File: src/rtl/mef_tanques_pkg.sv
// Shared state codes, default timing constants and sizing helper for the tank controller.
package mef_tanques_pkg;

  localparam int unsigned SW = 3;

  typedef enum logic [SW-1:0] {
    ST_IDLE  = 3'd0,
    ST_FILL  = 3'd1,
    ST_PROC  = 3'd2,
    ST_WAIT  = 3'd3,
    ST_DRAIN = 3'd4,
    ST_ALARM = 3'd5
  } state_t;

  localparam int unsigned DEF_N_CH        = 4;
  localparam int unsigned DEF_TW          = 8;
  localparam int unsigned DEF_T_FILL_MAX  = 200;
  localparam int unsigned DEF_T_PROC      = 50;
  localparam int unsigned DEF_T_DRAIN_MAX = 200;

  // Width of a channel index; never below one bit so a single-channel build still has a pointer.
  function automatic int unsigned idx_w(input int unsigned n);
    return (n > 1) ? $clog2(n) : 1;
  endfunction

endpackage

File: src/rtl/mef_canal.sv
// One tank channel: fill / process / wait-for-pump / drain / alarm sequence with its own timer.
module mef_canal
  import mef_tanques_pkg::*;
#(
  parameter int unsigned TW          = DEF_TW,
  parameter int unsigned T_FILL_MAX  = DEF_T_FILL_MAX,
  parameter int unsigned T_PROC      = DEF_T_PROC,
  parameter int unsigned T_DRAIN_MAX = DEF_T_DRAIN_MAX
) (
  input  logic   clock,
  input  logic   reset_n,
  input  logic   i_start,
  input  logic   i_nivel_alto,
  input  logic   i_nivel_baixo,
  input  logic   i_ack,
  input  logic   i_grant,
  output logic   o_ev,
  output logic   o_ve,
  output logic   o_alarme,
  output state_t o_estado
);

  state_t        r_state;
  state_t        w_next;
  logic [TW-1:0] r_timer;
  logic          r_ev;
  logic          r_ve;
  logic          r_alarme;
  logic          w_fault;
  logic          w_fill_to;
  logic          w_proc_to;
  logic          w_drain_to;

  assign w_fault    = i_nivel_alto & i_nivel_baixo;
  assign w_fill_to  = (r_timer == TW'(T_FILL_MAX - 1));
  assign w_proc_to  = (r_timer == TW'(T_PROC - 1));
  assign w_drain_to = (r_timer == TW'(T_DRAIN_MAX - 1));

  // State register
  always_ff @(posedge clock or negedge reset_n) begin
    if (!reset_n) r_state <= ST_IDLE;
    else          r_state <= w_next;
  end

  // Next-state logic; a both-sensors-high fault pre-empts every active-state transition
  always_comb begin
    w_next = r_state;
    case (r_state)
      ST_IDLE:  if (i_start) w_next = ST_FILL;
      ST_FILL: begin
        if      (w_fault)      w_next = ST_ALARM;
        else if (i_nivel_alto) w_next = ST_PROC;
        else if (w_fill_to)    w_next = ST_ALARM;
        else if (!i_start)     w_next = ST_WAIT;
      end
      ST_PROC: begin
        if      (w_fault)                w_next = ST_ALARM;
        else if (w_proc_to || !i_start)  w_next = ST_WAIT;
      end
      ST_WAIT: begin
        if      (w_fault) w_next = ST_ALARM;
        else if (i_grant) w_next = ST_DRAIN;
      end
      ST_DRAIN: begin
        if      (w_fault)       w_next = ST_ALARM;
        else if (i_nivel_baixo) w_next = ST_IDLE;
        else if (w_drain_to)    w_next = ST_ALARM;
      end
      ST_ALARM: if (i_ack) w_next = ST_IDLE;
      default:  w_next = ST_IDLE;
    endcase
  end

  // Time-in-state counter: zero on entry, saturating count while the state holds
  always_ff @(posedge clock or negedge reset_n) begin
    if (!reset_n)                    r_timer <= '0;
    else if (w_next != r_state)      r_timer <= '0;
    else if (r_timer != {TW{1'b1}})  r_timer <= r_timer + TW'(1);
  end

  // Valve/alarm flops track the state being entered so they line up with the state register
  always_ff @(posedge clock or negedge reset_n) begin
    if (!reset_n) begin
      r_ev     <= 1'b0;
      r_ve     <= 1'b0;
      r_alarme <= 1'b0;
    end else begin
      r_ev     <= (w_next == ST_FILL);
      r_ve     <= (w_next == ST_DRAIN);
      r_alarme <= (w_next == ST_ALARM);
    end
  end

  assign o_ev     = r_ev;
  assign o_ve     = r_ve;
  assign o_alarme = r_alarme;
  assign o_estado = r_state;

endmodule

File: src/rtl/mef_tanques.sv
// Multi-tank controller: N_CH channel FSMs sharing one drain pump via a round-robin arbiter.
module mef_tanques
  import mef_tanques_pkg::*;
#(
  parameter int unsigned N_CH        = DEF_N_CH,
  parameter int unsigned TW          = DEF_TW,
  parameter int unsigned T_FILL_MAX  = DEF_T_FILL_MAX,
  parameter int unsigned T_PROC      = DEF_T_PROC,
  parameter int unsigned T_DRAIN_MAX = DEF_T_DRAIN_MAX
) (
  input  logic               clock,
  input  logic               reset_n,
  input  logic               start,
  input  logic [N_CH-1:0]    nivel_alto,
  input  logic [N_CH-1:0]    nivel_baixo,
  input  logic [N_CH-1:0]    ack_alarme,
  output logic [N_CH-1:0]    ev,
  output logic [N_CH-1:0]    ve,
  output logic               motor,
  output logic [N_CH-1:0]    alarme,
  output logic [SW*N_CH-1:0] estado
);

  localparam int unsigned PW = idx_w(N_CH);

  state_t          w_state [N_CH];
  logic [N_CH-1:0] w_wait;
  logic [N_CH-1:0] w_drain;
  logic [N_CH-1:0] w_grant;
  logic [PW-1:0]   r_ptr;
  logic [PW-1:0]   w_winner;
  logic            w_found;

  for (genvar gi = 0; gi < N_CH; gi++) begin : g_ch
    mef_canal #(
      .TW          (TW),
      .T_FILL_MAX  (T_FILL_MAX),
      .T_PROC      (T_PROC),
      .T_DRAIN_MAX (T_DRAIN_MAX)
    ) u_canal (
      .clock         (clock),
      .reset_n       (reset_n),
      .i_start       (start),
      .i_nivel_alto  (nivel_alto[gi]),
      .i_nivel_baixo (nivel_baixo[gi]),
      .i_ack         (ack_alarme[gi]),
      .i_grant       (w_grant[gi]),
      .o_ev          (ev[gi]),
      .o_ve          (ve[gi]),
      .o_alarme      (alarme[gi]),
      .o_estado      (w_state[gi])
    );

    assign estado[SW*gi +: SW] = w_state[gi];
    assign w_wait[gi]          = (w_state[gi] == ST_WAIT);
    assign w_drain[gi]         = (w_state[gi] == ST_DRAIN);
  end

  assign motor = |ve;

  // Round-robin pick: first waiting channel at or after the pointer, only while the pump is free
  always_comb begin
    w_grant  = '0;
    w_found  = 1'b0;
    w_winner = '0;
    if (!(|w_drain)) begin
      for (int unsigned k = 0; k < N_CH; k++) begin
        if (!w_found && w_wait[PW'((32'(r_ptr) + k) % N_CH)]) begin
          w_found  = 1'b1;
          w_winner = PW'((32'(r_ptr) + k) % N_CH);
        end
      end
      if (w_found) w_grant[w_winner] = 1'b1;
    end
  end

  // Pointer moves just past the last winner
  always_ff @(posedge clock or negedge reset_n) begin
    if (!reset_n)     r_ptr <= '0;
    else if (w_found) r_ptr <= (w_winner == PW'(N_CH - 1)) ? '0 : w_winner + PW'(1);
  end

endmodule

File: config.mk
export PLATFORM = asap7
export DESIGN_NAME = mef_tanques
export DESIGN_NICKNAME = d
export VERILOG_FILES = /design/src/rtl/mef_tanques_pkg.sv /design/src/rtl/mef_canal.sv /design/src/rtl/mef_tanques.sv
export SDC_FILE = /design/constraint.sdc
export NUM_CORES = 1
export LEC_CHECK = 0
export BUFFER_PORTS_ARGS = -buffer_cell BUFx2_ASAP7_75t_R
export CAP_MARGIN = 40
export CORE_ASPECT_RATIO = 1.25
export CORE_MARGIN = 2.5
export CORE_UTILIZATION = 60
export CORNER = TC
export DETAILED_ROUTE_END_ITERATION = 6
export PLACE_DENSITY = 0.82
export SLEW_MARGIN = 20
export SYNTH_ARGS = -nofsm -noshare
export SYNTH_HDL_FRONTEND = slang
export SYNTH_SLANG_ARGS = --single-unit
File: constraint.sdc
# times in ps, capacitances in fF
create_clock -name clock -period 1065 [get_ports clock]
set_input_delay 53.25 -clock clock [delete_from_list [all_inputs] [get_ports clock]]
set_output_delay 53.25 -clock clock [all_outputs]
set_load 1 [all_outputs]
==> flow_summary.toml, run 1 <==
[outcome]
status = "completed"

[clocking]
cts_buffer_depth = 2
cts_tree = "built"
h-tree-depth = 3
cts_hold_buf = 0
cts.sinks = 58
post-cts-setup-buffer-count = 0
cts_resized = 0
clock_latency_ps = 62
clock-root-buffer = "BUFx4"
cts.clk_slew.worst_paths_ps = 21
numCtsBuffers = 9

[power]
p_sw_mw = 0.1678
intPower_mw = 0.1826
vdd_ir_drop_max_mv = 1.635
p_leak_nw = 46.16
p_comb_frac = 0.578
clockPowerShare = 0.135
p_sw_frac = 0.4789
seq_power_share = 0.287
power.density_nw_per_um2 = 5252

[cells_and_area]
final_cells = 628
fin_util = 0.7020
syn_to_final_growth_pct = 12.87
final_net_count = 558
diodes = 0
layout-drive-gt1-share = 0.2646

[critical_path]
critPathTopFamily = "simple AND/OR/NAND/NOR gates"
critPathKind = "flop to flop"
worstPathRequired_ps = 1108
slowest_delay_ps = 114
crit_buf_inv = 1
cp.arrival_ps = 515
crit_path_start_kind = "flop"
crit_path_end_kind = "flop"
cp_max_fo = 19
critPathSlowestCell = "DFFASRHQNx1"
crit_chain = "INVx1 -> AO33x2 -> OR2x2 -> OR3x1 -> OA211x2 -> XNOR2x1 -> AND4x2"

[sta]
period_share = 0.4432
min_period_ps = 472.0
hold_viol = 0
slew_headroom = 0.5968
finalSetupViolCount = 0
setup_tns_ps = 0
skew_ps = 3.931
fin_ws_ps = 593.0
worst_pin_slew_ps = 129.0
fmax_mhz = 2118
rsz0062_at_grt = "no"
holdWs_ps = 9.331
slew_viol_final = 0

[drt]
wl_per_cell_um = 1.830
ant_nets = 0
wl_m4_um = 97
routed_wl_um = 1149
dr.pass1.iters = 4
drc_errors = 0
wl_m2_um = 353
via_per_inst = 7.035
drt_iter0_drc = 90
dr_wl_m3_um = 640
vias = 4418

[grt]
grt_overflow = 0
grt_pass1_vias = 4077
track_usage = 0.06140
grt_pass1_wl_um = 1857
grt_max_degree = 59

[synth]
ys_async_sr_fraction = 1.000
synth-seq-cells = 58
syn_area_per_cell_um2 = 0.1274
synthCells = 464
netlist_area_um2 = 59.12
yosysUniqueCellTypes = 36
ys_seq_area_frac = 0.3719
yosys_warnings = 1
synth_ff_type = "DFFASRHQNx1"

[floorplan]
die_w_um = 13.88
ios = 40
start_util = 0.6219
die_area_um2 = 223.4
rows = 40
die_y_um = 16.10
coreArea_um2 = 95.06

[min_path]
hold_path.class = "input pin to async pin"

[place]
dpl_worst_slack_ps = 600.7
post-dp-hpwl_um = 894
portBuffers = 39
placed_cells = 609
place_congestion = 0.5327

[job]
cap_viol_max_count = 0
==> worst register-to-register path, stage delays in order, from the launching register on <==
cell,delay (ps)
DFFASRHQNx1,114
INVx1,73
AO33x2,65
OR2x2,27
OR3x1,45
OA211x2,49
XNOR2x1,35
AND4x2,47
==> sequential cells by signal (all words and copies together) (netlist names) <==
signal and cells:
g_ch.u_canal.o_ve 4, g_ch.u_canal.o_alarme 4, g_ch.u_canal.o_estado 12, g_ch.u_canal.o_ev 4, g_ch.u_canal.r_timer 32, r_ptr 2
==> final timing paths <==
path	startpoint	to	slack [ps]	depth (start not counted)
setup / recovery	g_ch[0].u_canal.o_estado[2]	g_ch[3].u_canal.r_timer[0]	593	7
hold / removal	reset_n	g_ch[3].u_canal.r_timer[4]	9	3
setup reg to reg	g_ch[0].u_canal.o_estado[2]	g_ch[3].u_canal.r_timer[0]	593	7
hold reg to reg	g_ch[1].u_canal.r_timer[7]	g_ch[1].u_canal.r_timer[7]	79	2
max in group asynchronous	reset_n	g_ch[1].u_canal.r_timer[1]	975	5
min in group clock	nivel_baixo[1]	g_ch[1].u_canal.o_estado[1]	40	5
==> cell usage after synthesis (5+ instances only) <==
library cell	instances	area, um2
OA211x2	9	1.050
OR5x1	5	0.5832
XNOR2x2	9	1.443
OR4x1	18	1.837
OAI21x1	20	2.333
BUFx2	27	1.968
AND5x1	5	0.5832
NOR2x1	22	1.925
AOI21x1	9	1.050
INVx2	6	0.3499
OA21x2	17	1.735
DFFASRHQNx1	58	21.99
AND4x2	8	0.9331
AND4x1	18	1.837
INVx1	59	2.581
AND3x1	33	2.887
NAND2x1	23	2.012
AO21x1	19	1.662
OR2x2	12	1.050
OR3x1	42	3.674
AND2x2	16	1.400
==> cell type report <==
type                            count  area (um2)
Sequential cell                    58       21.99
Timing Repair Buffer               43       3.645
Tie cell                           58       2.537
Fill cell                         558       28.33
Tap cell                           80       2.333
Clock buffer                       10       1.123
Clock inverter                      6      0.4811
Inverter                           65       2.931
Multi-Input combinational cell    308       31.70
==> layout by cell type (no fill, tap or decap), types with 2 or more instances in the layout <==
cell,count
OR2x2,12
NOR2x1,22
AO221x1,3
AOI221x1,2
XNOR2x2,9
OR3x1,42
BUFx4,9
AO33x2,2
INVx2,6
AND4x1,18
DFFASRHQNx1,58
OAI21x1,20
AND5x1,5
BUFx2,40
AOI21x1,9
AND4x2,8
TIEHIx1,58
AO21x1,19
OA33x2,2
AND2x2,16
INVx1,59
AOI211x1,2
OR5x1,5
OA21x2,17
INVx3,4
OR4x1,18
AND3x1,33
XOR2x2,4
BUFx16f,2
OA211x2,9
NOR3x1,3
NAND2x1,23
==> logic make-up after synthesis <==
| kind of cell | share of synthesized area |
|---|---|
| simple gates | 0.3248 |
| compound gates | 0.1731 |
| flops | 0.3719 |
| xor+xnor | 0.03822 |
| other cells | 0.0007398 |
| buf+inv | 0.09125 |
==> metrics by stage <==
stage          power (mW)  area (um2)
2_1_floorplan      0.2825       61.62
3_3_place_gp       0.2996       64.41
4_1_cts            0.3492       66.02
6_report           0.3505       66.73
3_5_place_dp       0.3023       64.41
5_1_grt            0.3642       66.73
==> per-layer routing <==
layer  up-vias  global-route usage  part of all wire
M1        1719                   -                 -
M6           0                   0                 0
M7           -                   0                 0
M4          42             0.01670             0.084
M2        2386              0.1152              0.31
M3         271              0.1380              0.56
M5           0             0.02635             0.050
==> power groups by stage <==
| stage | clock network, mW | registers [mW] | logic, mW |
|---|---|---|---|
| 6_report | 0.0474 | 0.101 | 0.202 |
| 5_1_grt | 0.0497 | 0.102 | 0.212 |
| 4_1_cts | 0.0478 | 0.100 | 0.201 |
| 3_5_place_dp | 0 | 0.102 | 0.201 |
| 3_3_place_gp | 0 | 0.101 | 0.199 |
| 2_1_floorplan | 0 | 0.0840 | 0.199 |
No activity file was read; power rests on OpenSTA's default activity.
==> inputs of run 2 (changes only) <==
==> constraint.sdc (replaced) <==
# times in ps, capacitances in fF
create_clock -name clock -period 480 [get_ports clock]
set_input_delay 24 -clock clock [delete_from_list [all_inputs] [get_ports clock]]
set_output_delay 24 -clock clock [all_outputs]
set_load 1 [all_outputs]
==> flow_summary.toml, run 2 (synthesis results as in run 1) <==
[drt]
vias = 4498
ant_nets = 0
drt_iter0_drc = 162
wl_per_cell_um = 1.854
routed_wl_um = 1168
drc_errors = 0
via_per_inst = 7.140
dr.pass1.iters = 4

[floorplan]
coreArea_um2 = 95.06
start_util = 0.6219
die_w_um = 13.88
die_y_um = 16.10
ios = 40
rows = 40
die_area_um2 = 223.4

[min_path]
hold_path.class = "input pin to flop"

[critical_path]
cp.arrival_ps = 452
critPathKind = "flop to flop"
cp_max_fo = 8
crit_buf_inv = 0
critPathSlowestCell = "DFFASRHQNx1"
crit_path_end_kind = "flop"
crit_chain = "OR4x1 -> OR4x1 -> OR5x1 -> OA211x2 -> OA211x2 -> XNOR2x1 -> AND4x2"
critPathTopFamily = "simple AND/OR/NAND/NOR gates"
worstPathRequired_ps = 523
slowest_delay_ps = 84
crit_path_start_kind = "flop"

[cells_and_area]
final_cell_mix = "INVx1 (59), DFFASRHQNx1 (58), TIEHIx1 (58)"
diodes = 0
layout-drive-gt1-share = 0.2673
top_register = "g_ch.u_canal.r_timer"
layout_commonest_cell = "INVx1"
syn_to_final_growth_pct = 13.49
nFillCells = 556
largest_reg_flops = 32
final_net_count = 560

[power]
vdd_ir_drop_max_mv = 3.507
clockPowerShare = 0.147
p_leak_nw = 46.68
power.density_nw_per_um2 = 11840
p_sw_mw = 0.3718
intPower_mw = 0.4226
seq_power_share = 0.274
p_sw_frac = 0.4680
p_comb_frac = 0.579

[grt]
track_usage = 0.06154
grt_max_degree = 59
grt_pass1_vias = 4085
grt_overflow = 0
grt_pass1_wl_um = 1865

[place]
post-dp-hpwl_um = 888.6
portBuffers = 39
dpl_worst_slack_ps = 73.62
place_congestion = 0.5876

[clocking]
numCtsBuffers = 9
clock_latency_ps = 62
cts.sinks = 58
cts_buffer_depth = 2
clock-root-buffer = "BUFx4"
cts_hold_buf = 0
h-tree-depth = 3
cts_tree = "built"
post-cts-setup-buffer-count = 0
cts.clk_slew.worst_paths_ps = 22
cts_resized = 0

[sta]
setup_tns_ps = 0
fin_ws_ps = 71.55
holdWs_ps = 11.65
rsz0062_at_grt = "no"
finalSetupViolCount = 0
worst_pin_slew_ps = 109.3
fmax_mhz = 2448
slew_headroom = 0.6584
slew_viol_final = 0
hold_viol = 0
min_period_ps = 408.5
period_share = 0.8509
skew_ps = 4.193

[outcome]
status = "completed"

[job]
cap_viol_max_count = 0
## run 2: path summary, 6_finish.rpt
| kind | start | endpoint | slack [ps] | cells after the start |
|---|---|---|---|---|
| setup / recovery | g_ch[3].u_canal.r_timer[1] | g_ch[3].u_canal.r_timer[0] | 72 | 7 |
| hold / removal | nivel_baixo[1] | g_ch[1].u_canal.o_estado[1] | 12 | 5 |
| setup reg to reg | g_ch[3].u_canal.r_timer[1] | g_ch[3].u_canal.r_timer[0] | 72 | 7 |
| hold reg to reg | g_ch[1].u_canal.r_timer[7] | g_ch[1].u_canal.r_timer[7] | 79 | 2 |
| max in group asynchronous | reset_n | g_ch[3].u_canal.r_timer[1] | 441 | 4 |
| min in group asynchronous | reset_n | g_ch[3].u_canal.r_timer[7] | 15 | 4 |
## run 2: power by group through the flow
stage               combinational [mW]  clock (mW)  sequential [mW]
finish                           0.460       0.117            0.217
global route                     0.483       0.122            0.220
CTS                              0.458       0.117            0.216
detailed placement               0.456           0            0.219
global placement                 0.451           0            0.219
floorplan                        0.440           0            0.186
## run 2: per-layer routing
| metal | global-route usage | vias to the layer above | wire (um) |
|---|---|---|---|
| M7 | 0 | - | 0 |
| M6 | 0 | 0 | 0 |
| M5 | 0.02087 | 0 | 46 |
| M4 | 0.01670 | 43 | 95 |
| M3 | 0.1382 | 262 | 650 |
| M2 | 0.1206 | 2471 | 376 |
| M1 | - | 1722 | - |
## run 2: cell type report
type / instances / area, um2 / area share
tie: 58 / 2.537 / 0.03781
multi-input combinational: 308 / 31.70 / 0.4724
clock buffer: 13 / 1.604 / 0.02390
inverter: 65 / 2.931 / 0.04368
sequential: 58 / 21.99 / 0.3277
clock inverter: 3 / 0.2187 / 0.003259
timing repair buffer: 45 / 3.791 / 0.05650
tap: 80 / 2.333 / 0.03477
## run 2: worst reg2reg max path, stage delays in order, from the launching register on
cell,delay (ps)
DFFASRHQNx1,84
OR4x1,49
OR4x1,44
OR5x1,48
OA211x2,38
OA211x2,46
XNOR2x1,36
AND4x2,48
## run 2: through the flow
stage	utilization	power, mW	instances	cell area [um2]
floorplan	-	0.6269	521	61.62
global placement	0.6776	0.6695	609	64.41
detailed placement	0.6776	0.6758	609	64.41
CTS	0.6968	0.7917	625	66.24
global route	0.7058	0.8251	630	67.10
finish	0.7058	0.7945	630	67.10
==> inputs of run 3 (changes only) <==
--- a/config.mk
+++ b/config.mk
@@ -5,6 +5,7 @@
 export SDC_FILE = /design/constraint.sdc
 export NUM_CORES = 1
 export LEC_CHECK = 0
+export ABC_AREA = 1
 export BUFFER_PORTS_ARGS = -buffer_cell BUFx2_ASAP7_75t_R
 export CAP_MARGIN = 40
 export CORE_ASPECT_RATIO = 1.25
@@ -12,7 +13,7 @@
 export CORE_UTILIZATION = 60
 export CORNER = TC
 export DETAILED_ROUTE_END_ITERATION = 6
-export PLACE_DENSITY = 0.82
+export PLACE_DENSITY = 0.81
 export SLEW_MARGIN = 20
 export SYNTH_ARGS = -nofsm -noshare
 export SYNTH_HDL_FRONTEND = slang
==> flow_summary.toml, run 3 <==
[outcome]
status = "completed"

[grt]
grt_pass1_wl_um = 2041
grt_max_degree = 59
track_usage = 0.06247
grt_pass1_vias = 4460
grt_overflow = 0

[synth]
yosys_warnings = 1
synth_top_area_share = 0.3241
ys_seq_area_frac = 0.3241
synthCells = 555
synth.most_common_cell = "INVx1"
yosysUniqueCellTypes = 33
synth_top_area_cell = "DFFASRHQNx1"
syn_area_per_cell_um2 = 0.1222
synth_ff_type = "DFFASRHQNx1"
synthTopCellsByArea = "DFFASRHQNx1 (32%), NOR2x1 (7.6%), NOR3x1 (6.6%)"
synth-seq-cells = 58
ys_async_sr_fraction = 1.000
yosys-top-cells-count = "INVx1 (95), NOR2x1 (59), DFFASRHQNx1 (58), NAND2x1 (41), AO21x1 (35)"
netlist_area_um2 = 67.84

[sta]
rsz0062_at_grt = "no"
slew_viol_final = 0
skew_ps = 4.174
worst_pin_slew_ps = 114.9
finalSetupViolCount = 0
setup_tns_ps = 0
period_share = 0.9294
min_period_ps = 446.1
fmax_mhz = 2242
hold_viol = 0
slew_headroom = 0.6409

[clocking]
h-tree-depth = 3
cts.clk_slew.worst_paths_ps = 20
cts.sinks = 58
cts_tree = "built"
clock_latency_ps = 62
cts_resized = 0
clock-root-buffer = "BUFx4"
numCtsBuffers = 9
cts_buffer_depth = 2
post-cts-setup-buffer-count = 0

[min_path]
holdPathEnd = "g_ch[0].u_canal.o_estado[1]"
min_path_cells = 3
worstHoldStart = "nivel_baixo[0]"
hold_path.class = "input pin to flop"

[power]
p_total_mw = 1.067
p_leak_nw = 51.08
power.density_nw_per_um2 = 14130
vdd_ir_drop_max_mv = 5.683

[drt]
dr_wl_m3_um = 675
wl_m4_um = 104
top_layer = "M5"
via_per_inst = 6.468
routed_wl_um = 1242
wl_per_cell_um = 1.701
ant_nets = 0
vias = 4722
drt_iter0_drc = 105
wl_m2_um = 434
dr.pass1.iters = 4
drc_errors = 0

[critical_path]
cp.arrival_ps = 488
r2r_slack_ps = 34
rr_worst_depth = 13
cp_max_fo = 8
r2r_start = "g_ch[3].u_canal.o_estado[2]"
crit_path_start_kind = "flop"
critPathKind = "flop to flop"
r2r_end = "g_ch[1].u_canal.r_timer[5]"
worstPathRequired_ps = 522
crit_path_end_kind = "flop"

[floorplan]
die_w_um = 14.51
rows = 43
die_y_um = 16.89
die_area_um2 = 245.0
start_util = 0.6183
coreArea_um2 = 109.7
ios = 40

[cells_and_area]
final_net_count = 655
multi_input_area_um2 = 37.72
layout_commonest_cell = "INVx1"
layout-drive-gt1-share = 0.2283
nFillCells = 608
diodes = 0
final_cells = 730
top_register = "g_ch.u_canal.r_timer"
largest_reg_flops = 32
seqCellArea_um2 = 21.99
final_cell_mix = "INVx1 (95), NOR2x1 (59), DFFASRHQNx1 (58), TIEHIx1 (58)"
syn_to_final_growth_pct = 11.24

[place]
portBuffers = 39
place_congestion = 0.5664
post-dp-hpwl_um = 994.9
placed_cells = 712

[job]
cap_viol_max_count = 0
-- run 3: changes by cell type after synthesis, sizes merged, moves of 22 or more --
cell,delta
INV,+43
NAND2,+22
AOI21,+22
OR3,-29
NOR2,+41
NOR3,+25
-- run 3: area by class of cell --
type | instances | area share
multi-input combinational | 356 | 0.4998
sequential | 58 | 0.2913
inverter | 108 | 0.06685
timing repair buffer | 49 | 0.05197
tie | 58 | 0.03362
tap | 86 | 0.03323
clock buffer | 12 | 0.01990
clock inverter | 3 | 0.003284
-- run 3: timing repair --
action,4_1_cts,5_1_grt
endpoints found under the hold margin,0,25
endpoints found under the setup margin,0,0
hold buffers,0,2
-- run 3: kinds of logic after synthesis --
group	share of synthesized area
DFF	0.3241
xor gates and xnor gates	0.03073
and+or+nand+nor	0.3383
other	0.0006447
buffers and inverters	0.1193
AOI/OAI and AO/OA	0.1870
-- run 3: layer usage --
metal,GRT usage,vias to the layer above
M7,0,-
M6,0,0
M5,0.01702,0
M4,0.01762,29
M3,0.1371,245
M2,0.1287,2572
M1,-,1876
-- run 3: worst max path at each step --
stage	from	end	cells after the start
after floorplan	r_ptr[0]	g_ch[1].u_canal.r_timer[0]	13
after global placement	g_ch[3].u_canal.o_estado[2]	g_ch[1].u_canal.r_timer[6]	13
after detailed placement	g_ch[3].u_canal.o_estado[2]	g_ch[1].u_canal.r_timer[5]	13
after CTS	g_ch[3].u_canal.o_estado[2]	g_ch[1].u_canal.r_timer[5]	13
after global routing	g_ch[3].u_canal.o_estado[2]	g_ch[1].u_canal.r_timer[2]	13
final	g_ch[3].u_canal.o_estado[2]	g_ch[1].u_canal.r_timer[5]	13
-- run 3: critical path, cell delays in order (launching register included) --
cell	delay (ps)
DFFASRHQNx1	90
INVx4	23
NOR2x2	16
AOI21x1	26
NOR2x2	20
NOR2x2	22
INVx1	16
OA21x2	34
INVx1	22
NOR2x1	25
NAND2x1	32
AND3x1	33
OAI21x1	41
NOR3x1	20
-- run 3: per-stage QoR --
step	worst slack [ps]	area, um2	util	hold slack, ps
final	33.87	75.47	0.6878	5.376
after global routing	18.26	75.47	0.6878	3.162
after CTS	36.09	75.00	0.6836	3.116
after detailed placement	35.30	73.25	0.6676	71.84
after global placement	46.41	73.25	0.6676	71.57
after floorplan	75.67	70.33	-	2.837
-- run 3: power breakdown --
group	internal [mW]	switching (mW)
combinational	0.263	0.491
sequential	0.161	0.0374
clock	0.0606	0.0538
